[src/rtl/sram_pkg.sv]
// Shared types and defaults for the SRAM data-port OBI arbiter.
// Latency: n/a (types, constants and a pure range-check helper only).
// Backpressure: n/a.
package sram_pkg;

    localparam logic [31:0] SRAM_BASE_ADDR_DFLT = 32'h8000_0000;
    localparam logic [31:0] SRAM_END_ADDR_DFLT  = 32'h8000_C000;

    typedef struct packed {
        logic [31:0] addr;
        logic        we;
        logic [3:0]  be;
        logic [31:0] wdata;
    } obi_req_t;

    typedef struct packed {
        logic        rvalid;
        logic [31:0] rdata;
        logic        err;
    } obi_rsp_t;

    // Outstanding-access tracker: one slot is enough because the SRAM
    // always answers exactly one cycle after its grant.
    typedef struct packed {
        logic valid;
        logic id;
        logic err;
    } trk_t;

    // Unsigned 32-bit window check, lower bound inclusive, upper exclusive.
    function automatic logic addr_in_range(input logic [31:0] addr,
                                           input logic [31:0] lo,
                                           input logic [31:0] hi);
        return (addr >= lo) && (addr < hi);
    endfunction

endpackage

[src/rtl/sram_rr_arb2.sv]
// Two-input round-robin arbiter producing a one-hot grant.
// Latency: combinational grant; priority state updates on the clock edge.
// Backpressure: none; the losing requester is expected to hold its request.
// Ports: clk_i/rst_ni clock and async active-low reset, req_i[1:0] requests,
//        gnt_o[1:0] one-hot winner (all-zero when nobody requests).
module sram_rr_arb2 #(
    parameter logic M1_INIT_PRIO = 1'b0
) (
    input  logic       clk_i,
    input  logic       rst_ni,
    input  logic [1:0] req_i,
    output logic [1:0] gnt_o
);

    // prio_q names the master that wins a tie.
    logic prio_q;
    logic prio_d;

    always_comb begin
        gnt_o = 2'b00;
        unique case (req_i)
            2'b01:   gnt_o = 2'b01;
            2'b10:   gnt_o = 2'b10;
            2'b11:   gnt_o = prio_q ? 2'b10 : 2'b01;
            default: gnt_o = 2'b00;
        endcase
    end

    // Contention hands priority to this cycle's loser.
    assign prio_d = (req_i == 2'b11) ? ~prio_q : prio_q;

    always_ff @(posedge clk_i or negedge rst_ni) begin
        if (!rst_ni) begin
            prio_q <= M1_INIT_PRIO;
        end else begin
            prio_q <= prio_d;
        end
    end

endmodule

[src/rtl/sram_d_obi_arb.sv]
// Two-master OBI arbiter feeding the SRAM wrapper data port, with range check
// and sticky first-illegal-address capture. Latency: grant same cycle,
// response one cycle later. Backpressure: legal winner is granted by s_gnt_i,
// illegal winner is granted locally; loser waits with its request held.
// Ports: m0_* core data master, m1_* host/debug master, s_* SRAM wrapper side,
//        err_valid_o/err_addr_o/err_clear_i illegal-address capture.
// Optional: define SRAM_ARB_PERF_EN to add perf_contention_o / perf_illegal_o
//           saturating counters (cleared by err_clear_i).
module sram_d_obi_arb
    import sram_pkg::*;
#(
    parameter logic [31:0] SRAM_BASE_ADDR = SRAM_BASE_ADDR_DFLT,
    parameter logic [31:0] SRAM_END_ADDR  = SRAM_END_ADDR_DFLT,
    parameter logic        M1_INIT_PRIO   = 1'b0
) (
    input  logic        clk_i,
    input  logic        rst_ni,

    input  logic        m0_req_i,
    output logic        m0_gnt_o,
    input  logic [31:0] m0_addr_i,
    input  logic        m0_we_i,
    input  logic [3:0]  m0_be_i,
    input  logic [31:0] m0_wdata_i,
    output logic        m0_rvalid_o,
    output logic [31:0] m0_rdata_o,
    output logic        m0_err_o,

    input  logic        m1_req_i,
    output logic        m1_gnt_o,
    input  logic [31:0] m1_addr_i,
    input  logic        m1_we_i,
    input  logic [3:0]  m1_be_i,
    input  logic [31:0] m1_wdata_i,
    output logic        m1_rvalid_o,
    output logic [31:0] m1_rdata_o,
    output logic        m1_err_o,

    output logic        s_req_o,
    input  logic        s_gnt_i,
    output logic [31:0] s_addr_o,
    output logic        s_we_o,
    output logic [3:0]  s_be_o,
    output logic [31:0] s_wdata_o,
    input  logic        s_rvalid_i,
    input  logic [31:0] s_rdata_i,

    input  logic        err_clear_i,
`ifdef SRAM_ARB_PERF_EN
    output logic [31:0] perf_contention_o,
    output logic [31:0] perf_illegal_o,
`endif
    output logic        err_valid_o,
    output logic [31:0] err_addr_o
);

    obi_req_t   m_req [2];
    obi_req_t   win_req;
    logic [1:0] arb_gnt;
    logic       win_vld;
    logic       win_id;
    logic       win_legal;
    logic       win_gnt;
    trk_t       trk_d;
    trk_t       trk_q;
    obi_rsp_t   rsp;
    logic       err_valid_q;
    logic [31:0] err_addr_q;

    assign m_req[0] = '{addr: m0_addr_i, we: m0_we_i, be: m0_be_i, wdata: m0_wdata_i};
    assign m_req[1] = '{addr: m1_addr_i, we: m1_we_i, be: m1_be_i, wdata: m1_wdata_i};

    sram_rr_arb2 #(
        .M1_INIT_PRIO (M1_INIT_PRIO)
    ) u_rr_arb (
        .clk_i  (clk_i),
        .rst_ni (rst_ni),
        .req_i  ({m1_req_i, m0_req_i}),
        .gnt_o  (arb_gnt)
    );

    assign win_vld   = |arb_gnt;
    assign win_id    = arb_gnt[1];
    assign win_req   = win_id ? m_req[1] : m_req[0];
    assign win_legal = addr_in_range(win_req.addr, SRAM_BASE_ADDR, SRAM_END_ADDR);

    // Illegal accesses never reach the SRAM; they are completed locally so
    // the master is not stalled forever and gets an error response instead.
    assign s_req_o   = win_vld & win_legal;
    assign s_addr_o  = s_req_o ? win_req.addr  : '0;
    assign s_we_o    = s_req_o ? win_req.we    : 1'b0;
    assign s_be_o    = s_req_o ? win_req.be    : '0;
    assign s_wdata_o = s_req_o ? win_req.wdata : '0;

    assign win_gnt  = win_vld & (win_legal ? s_gnt_i : 1'b1);
    assign m0_gnt_o = win_gnt & ~win_id;
    assign m1_gnt_o = win_gnt &  win_id;

    assign trk_d = '{valid: win_gnt, id: win_id, err: win_gnt & ~win_legal};

    always_ff @(posedge clk_i or negedge rst_ni) begin
        if (!rst_ni) begin
            trk_q <= '0;
        end else begin
            trk_q <= trk_d;
        end
    end

    // Response of the access granted last cycle, routed by the tracker.
    // SRAM responses that arrive with no legal access outstanding are dropped.
    always_comb begin
        rsp        = '0;
        rsp.rvalid = trk_q.valid & (trk_q.err | s_rvalid_i);
        rsp.err    = trk_q.valid & trk_q.err;
        if (trk_q.valid && !trk_q.err && s_rvalid_i) begin
            rsp.rdata = s_rdata_i;
        end
    end

    assign m0_rvalid_o = (trk_q.id == 1'b0) ? rsp.rvalid : 1'b0;
    assign m0_rdata_o  = (trk_q.id == 1'b0) ? rsp.rdata  : '0;
    assign m0_err_o    = (trk_q.id == 1'b0) ? rsp.err    : 1'b0;
    assign m1_rvalid_o = (trk_q.id == 1'b1) ? rsp.rvalid : 1'b0;
    assign m1_rdata_o  = (trk_q.id == 1'b1) ? rsp.rdata  : '0;
    assign m1_err_o    = (trk_q.id == 1'b1) ? rsp.err    : 1'b0;

    // First illegal address is kept until software clears it; a clear in the
    // same cycle as a new capture wins and that capture is lost.
    always_ff @(posedge clk_i or negedge rst_ni) begin
        if (!rst_ni) begin
            err_valid_q <= 1'b0;
            err_addr_q  <= '0;
        end else if (err_clear_i) begin
            err_valid_q <= 1'b0;
            err_addr_q  <= '0;
        end else if (trk_d.err && !err_valid_q) begin
            err_valid_q <= 1'b1;
            err_addr_q  <= win_req.addr;
        end
    end

    assign err_valid_o = err_valid_q;
    assign err_addr_o  = err_addr_q;

`ifdef SRAM_ARB_PERF_EN
    logic [31:0] perf_cont_q;
    logic [31:0] perf_ill_q;

    always_ff @(posedge clk_i or negedge rst_ni) begin
        if (!rst_ni) begin
            perf_cont_q <= '0;
            perf_ill_q  <= '0;
        end else if (err_clear_i) begin
            perf_cont_q <= '0;
            perf_ill_q  <= '0;
        end else begin
            if (m0_req_i && m1_req_i && (perf_cont_q != 32'hFFFF_FFFF)) begin
                perf_cont_q <= perf_cont_q + 32'd1;
            end
            if (trk_d.err && (perf_ill_q != 32'hFFFF_FFFF)) begin
                perf_ill_q <= perf_ill_q + 32'd1;
            end
        end
    end

    assign perf_contention_o = perf_cont_q;
    assign perf_illegal_o    = perf_ill_q;
`endif

    // The SRAM may only answer the cycle after a legal grant.
    rsp_only_when_expected: assert property (@(posedge clk_i) disable iff (!rst_ni)
        s_rvalid_i |-> (trk_q.valid && !trk_q.err));

endmodule

[config.mk]
export PLATFORM = asap7
export DESIGN_NAME = sram_d_obi_arb
export DESIGN_NICKNAME = d
export VERILOG_FILES = /design/src/rtl/sram_pkg.sv /design/src/rtl/sram_rr_arb2.sv /design/src/rtl/sram_d_obi_arb.sv
export SDC_FILE = /design/constraint.sdc
export NUM_CORES = 1
export LEC_CHECK = 0
export BUFFER_PORTS_ARGS = -buffer_cell BUFx2_ASAP7_75t_R
export CAP_MARGIN = 20
export CELL_PAD_IN_SITES_DETAIL_PLACEMENT = 1
export CELL_PAD_IN_SITES_GLOBAL_PLACEMENT = 1
export CORE_ASPECT_RATIO = 1.2
export CORE_MARGIN = 1
export CORE_UTILIZATION = 32
export CORNER = WC
export DETAILED_ROUTE_END_ITERATION = 12
export PLACE_DENSITY_LB_ADDON = 0.08
export SYNTH_ARGS = -nofsm -noshare
export SYNTH_HDL_FRONTEND = slang
export SYNTH_SLANG_ARGS = --single-unit
[constraint.sdc]
# times in ps, capacitances in fF
create_clock -name clk_i -period 820 [get_ports clk_i]
set_input_delay 123 -clock clk_i [delete_from_list [all_inputs] [get_ports clk_i]]
set_output_delay 123 -clock clk_i [all_outputs]
set_load 5 [all_outputs]
# --- Yosys cells after proc, flatten, opt, wreduce, memory -nomap -nowiden ---
# Index checks and enable logic that the tools add are counted.
totals:
  reg_bits: 37
  out_inout_bits: 173
  wordCells: 49
  input_bits: 177
op_classes:
  magnitude_cmp: 2
  n_eq_ne: 3
  muxes: 19
  n_bitwise: 11
  n_reduce_logical: 8
ops:
  columns: ["operator", "n"]
  rows:
  - ["$mux W32", 7]
  - ["$mux W69", 1]
  - ["$ge A32 B32 Y1 const B", 1]
  - ["$lt A32 B32 Y1 const B", 1]
  - ["$mux W1", 8]
  - ["$and A1 B1 Y1", 7]
  - ["$pmux W2 S3", 1]
  - ["$eq A2 B2 Y1 const B", 2]
  - ["$logic_and A1 B1 Y1", 4]
  - ["$mux W4", 1]
  - ["$not A1 Y1", 3]
  - ["$eq A2 B1 Y1 const B", 1]
  - ["$logic_not A1 Y1", 2]
  - ["$mux W2", 1]
  - ["$reduce_bool A2 Y1", 1]
  - ["$reduce_or A2 Y1", 1]
  - ["$or A1 B1 Y1", 1]

# --- Depth between registers and ports, before layout ---
depth:
  word_depth: 11
  mapped_depth: 8

# --- Cells and area by module ---
# From an unflattened synthesis, not the netlist that was laid out.
unflattened:
  hier_cells: 492
  area_unflattened_um2: 53.975
modules_own_cells:
  columns: ["mod", "cells_per_inst", "seq_area_each_um2", "n_inst", "area_per_inst_um2"]
  rows:
  - ["sram_d_obi_arb", 485, 13.647, 1, 52.969]
  - ["sram_rr_arb2", 7, 0.379, 1, 1.006]

# --- Worst setup path before layout ---
# Ideal clock, no wire load.
synth_path:
  path_type: "input to output"
  from: "in m0_addr_i[16]"
  to: "out s_addr_o[14]"
  t_required_ps: 697.0
  cell_stages: 7
  t_arrival_ps: 469.6
  n_path_buf: 1
  setup_slack_ps: 227.4
  cell_sequence: "OR4x1 AO221x1 OAI21x1 AND5x2 AND3x4 BUFx3 AND2x2"
synth_between:
  elab_chain_cells: 5
  word_cells_on_any_way: 6
  classes_between: "order compare (2); mux (2); bitwise (1); reduce/logical (1)"
synth_rtl:
  columns: ["item", "line", "source"]
  rows:
  - ["from (decl)", "sram_d_obi_arb.sv:21", "input logic [31:0] m0_addr_i,"]
  - ["$mux W69 (*)", "sram_d_obi_arb.sv:84", "assign win_req = win_id ? m_req[1] : m_req[0];"]
  - ["$ge A32 B32 Y1 / $lt A32 B32 Y1 (equally long branches)", "sram_pkg.sv:34", "return (addr >= lo) && (addr < hi);"]
  - ["$logic_and A1 B1 Y1 (*)", "sram_pkg.sv:34", null]
  - ["$and A1 B1 Y1 (*)", "sram_d_obi_arb.sv:89", "assign s_req_o = win_vld & win_legal;"]
  - ["named net s_req_o", "sram_d_obi_arb.sv:39", "output logic s_req_o,"]
  - ["$mux W32 (*)", "sram_d_obi_arb.sv:90", "assign s_addr_o = s_req_o ? win_req.addr : '0;"]
  - ["to (decl)", "sram_d_obi_arb.sv:41", "output logic [31:0] s_addr_o,"]
# The timed path passes the listed nets; every way through them passes the cells marked *.

# --- Worst setup path in the final report ---
layout_path:
  from: "reg u_rr_arb.prio_q"
  to: "out s_addr_o[14]"
layout_between:
  elab_chain_cells: 7
  word_cells_on_any_way: 9
  classes_between: "order compare (2); mux (4); bitwise (1); reduce/logical (2)"
layout_rtl:
  columns: ["item", "line", "source"]
  rows:
  - ["from (decl)", "sram_rr_arb2.sv:16", "logic prio_q;"]
  - ["from (signal assigned)", "sram_rr_arb2.sv:36", "prio_q <= prio_d;"]
  - ["$mux W2 (*)", "sram_rr_arb2.sv:24", "2'b11: gnt_o = prio_q ? 2'b10 : 2'b01;"]
  - ["$pmux W2 S3 (*)", "sram_rr_arb2.sv:21", "unique case (req_i)"]
  - ["$mux W69", "sram_d_obi_arb.sv:84", null]
  - ["$ge A32 B32 Y1 / $lt A32 B32 Y1 (equally long branches)", "sram_pkg.sv:34", null]
  - ["$logic_and A1 B1 Y1", "sram_pkg.sv:34", null]
  - ["$and A1 B1 Y1", "sram_d_obi_arb.sv:89", null]
  - ["$mux W32 (*)", "sram_d_obi_arb.sv:90", null]
# Mark *: on every way between the ends. The rest lies on a longest branch, timed or not.

==> results.sh <==
export IMPL_status="finished, final reports clean"
export IMPL_cts_setup_buffers=0
export IMPL_synth_avg_cell_area_um2=0.117
export IMPL_setup_violations=0
export IMPL_die_area_um2=236
export IMPL_grt_overflow=0
export IMPL_relSlewSlack_pct=25.5
export IMPL_start_util_pct=32.8
export IMPL_yosys_area_top_type_share_pct=24.6
export IMPL_required_ps=697
export IMPL_r2r_start="u_rr_arb.prio_q$_DFFE_PN0P_"
export IMPL_synth_top_area_cell="DFFASRHQNx1"
export IMPL_syn_inst=485
export IMPL_layout_cells_most_common="BUFx2"
export IMPL_cap_violations=0
export IMPL_numPortBuffers=334
export IMPL_seq_area_um2=14.0
export IMPL_grt_pass1_wl_mm=3.17
export IMPL_fin_crit_sh_pct=93.3
export IMPL_fmax_mhz=1310
export IMPL_r2r_cells=7
export IMPL_worst_setup_path_start_kind="flip-flop"
export IMPL_h_tree_depth=2
export IMPL_crit_path_max_fanout=55
export IMPL_place_ws_ps=113
export IMPL_clkTransAtPathRegs_ps=35
export IMPL_grt_max_degree=56
export IMPL_clk_latency_ps=81
export IMPL_cts_resized=0
export IMPL_track_usage_pct=10.6
export IMPL_drc=0
export IMPL_post_route_min_period_ps=765
export IMPL_vias=5864
export IMPL_worst_slew_pin_slew_ps=238
export IMPL_place_inst=921
export IMPL_die_y_um=16.6
export IMPL_cts_root_buf="BUFx4"
export IMPL_power_mw=0.160
export IMPL_synth_seq_cells=37
export IMPL_multi_input_area_um2=35.6
export IMPL_routed_wl_mm=2.08
export IMPL_fin_util_pct=47.7
export IMPL_hold_viol=0
export IMPL_rrSetupSlack_ps=240
export IMPL_drv_slew=0
export IMPL_slowest_delay_ps=116
export IMPL_tns_ps=0
export IMPL_drive_gt1_share_pct=60.3
export IMPL_cellLeakagePower_nw=1110
export IMPL_area_growth_pct=45.7
export IMPL_cp_top_family="simple AND/OR/NAND/NOR gates"
export IMPL_die_x_um=14.2
export IMPL_ant_nets=0
export IMPL_crit_type="reg2out"
export IMPL_crit_chain="NAND2x2 > NAND2x2 > OAI21x1 > AND5x2 > AND3x4 > AND2x2 > BUFx2"
export IMPL_numCtsBuffers=5
export IMPL_drt_wirelength_per_cell_um=2.24
export IMPL_power_density_nw_per_um2=1930
export IMPL_rsz0062_at_grt="false"
export IMPL_placementRows=53
export IMPL_grt_pass1_vias=6042
export IMPL_reg2reg_to="trk_q[2]$_DFF_PN0_"
export IMPL_critPathBufInv=1
export IMPL_ys_top_cells_by_area="DFFASRHQNx1 25%, AND2x2 20%, AOI221x1 11%"
export IMPL_synth_cell_type_count=30
export IMPL_setup_slack_ps=54.7
export IMPL_cp_slowest_cell="DFFASRHQNx1"
export IMPL_diodes=0
export IMPL_skew_ps=5.89
export IMPL_post_route_cell_area_um2=83.0
export IMPL_ys_warn_count=1
export IMPL_dpl_cell_area_um2=82.0
export IMPL_hold_class="in2async"
export IMPL_drt_iter0_markers=74
export IMPL_peakVddDrop_mv=0.586
export IMPL_dp_hpwl_mm=1.77
export IMPL_finalHoldWorstSlack_ps=45.9
export IMPL_synth_seq_area_share_pct=24.6
export IMPL_ctsHoldBuffers=0
export IMPL_syn_area_um2=56.9
export IMPL_vias_per_cell=6.31
export IMPL_clock_sinks=37
export IMPL_io_pins=350
export IMPL_fillers=1380
export IMPL_worstPathArrival_ps=642
export IMPL_cts_tree="done"
export IMPL_core_region_area_um2=174
export IMPL_layout_common_cells="343 x BUFx2, 130 x AND2x2, 59 x AO21x1, 59 x AND3x1, 40 x INVx1"
export IMPL_path_common_cell="NAND2x2"
export IMPL_clk_path_buf_depth=2
export IMPL_worstSetupEndpointType="primary output"
export IMPL_routabilityCongestion=0.590
export IMPL_nNetsFinal=999
export IMPL_fin_cells=929
export IMPL_drt_pass1_iter_count=4
==> cell families after synthesis <==
| logic type | count (synthesis) | synth area share, % |
|---|---|---|
| compound gates | 117 | 27.0 |
| simple gates | 223 | 35.3 |
| xor+xnor | 1 | 0.282 |
| other cells | 2 | 0.154 |
| buf+inv | 105 | 12.6 |
| flops | 37 | 24.6 |
==> Yosys cell counts <==
library cell  count
INVx1            40
OAI21x1           6
OA21x2            3
TIEHIx1           1
OR3x1             2
AO221x1           1
DFFASRHQNx1      37
AND3x4            1
BUFx6f            1
NOR2x1           18
BUFx2            57
OR5x1             1
OA211x2           2
OR4x1             5
AND2x2          130
AO21x2            1
AO21x1           59
AOI221x1         31
AOI21x1           1
AND5x2            1
BUFx12f           3
AND3x1           59
AOI211x1         13
BUFx3             4
NAND2x1           1
XNOR2x2           1
OR2x2             1
AND4x1            1
NAND2x2           3
TIELOx1           1
==> flip-flops by register name, summed over array words and instances, names as in the netlist <==
signal	cells
err_valid_o	1
trk_q	3
u_rr_arb.prio_q	1
err_addr_o	32
==> area by class of cell <==
type                       instances  area share (%)
tie                               52            2.74
inverter                          40            2.11
tap                              106            3.73
multi-input combinational        341            43.0
clock inverter                     1           0.123
sequential                        37            16.9
timing repair buffer             345            30.4
clock buffer                       7            1.07
==> power by group <==
part	internal (mW)	switching [mW]	leakage, nW
Sequential	0.0364	0.00399	80.2
Combinational	0.0373	0.0503	1010
Clock	0.0164	0.0145	17.6
==> worst reg2reg max path, stage by stage, from the launching register on <==
cell and delay, ps:
DFFASRHQNx1 116, NAND2x2 52, NAND2x2 64, INVx1 44
OAI21x1 39, NAND2x2 61, BUFx2 114, OA21x2 64
==> worst max path at each step <==
stage	cells after the start	startpoint	slack [ps]	end
2_1_floorplan	7	m0_addr_i[16]	227	s_addr_o[14]
3_3_place_gp	6	m1_req_i	123	s_addr_o[15]
3_5_place_dp	6	m1_req_i	113	s_addr_o[14]
4_1_cts	7	u_rr_arb.prio_q$_DFFE_PN0P_	61	s_addr_o[14]
5_1_grt	7	u_rr_arb.prio_q$_DFFE_PN0P_	29	s_addr_o[15]
6_report	7	u_rr_arb.prio_q$_DFFE_PN0P_	55	s_addr_o[14]
==> per-layer routing <==
layer	track usage [%]	wire length (um)	vias up	share of wire, %
M4	6.53	306	178	15
M3	20.6	932	480	45
M6	0	0	0	0
M1	-	-	2245	-
M5	5.26	171	0	8.2
M2	19.8	671	2961	32
M7	0	0	-	0
Note: power is estimated with default switching activity, not from simulation.
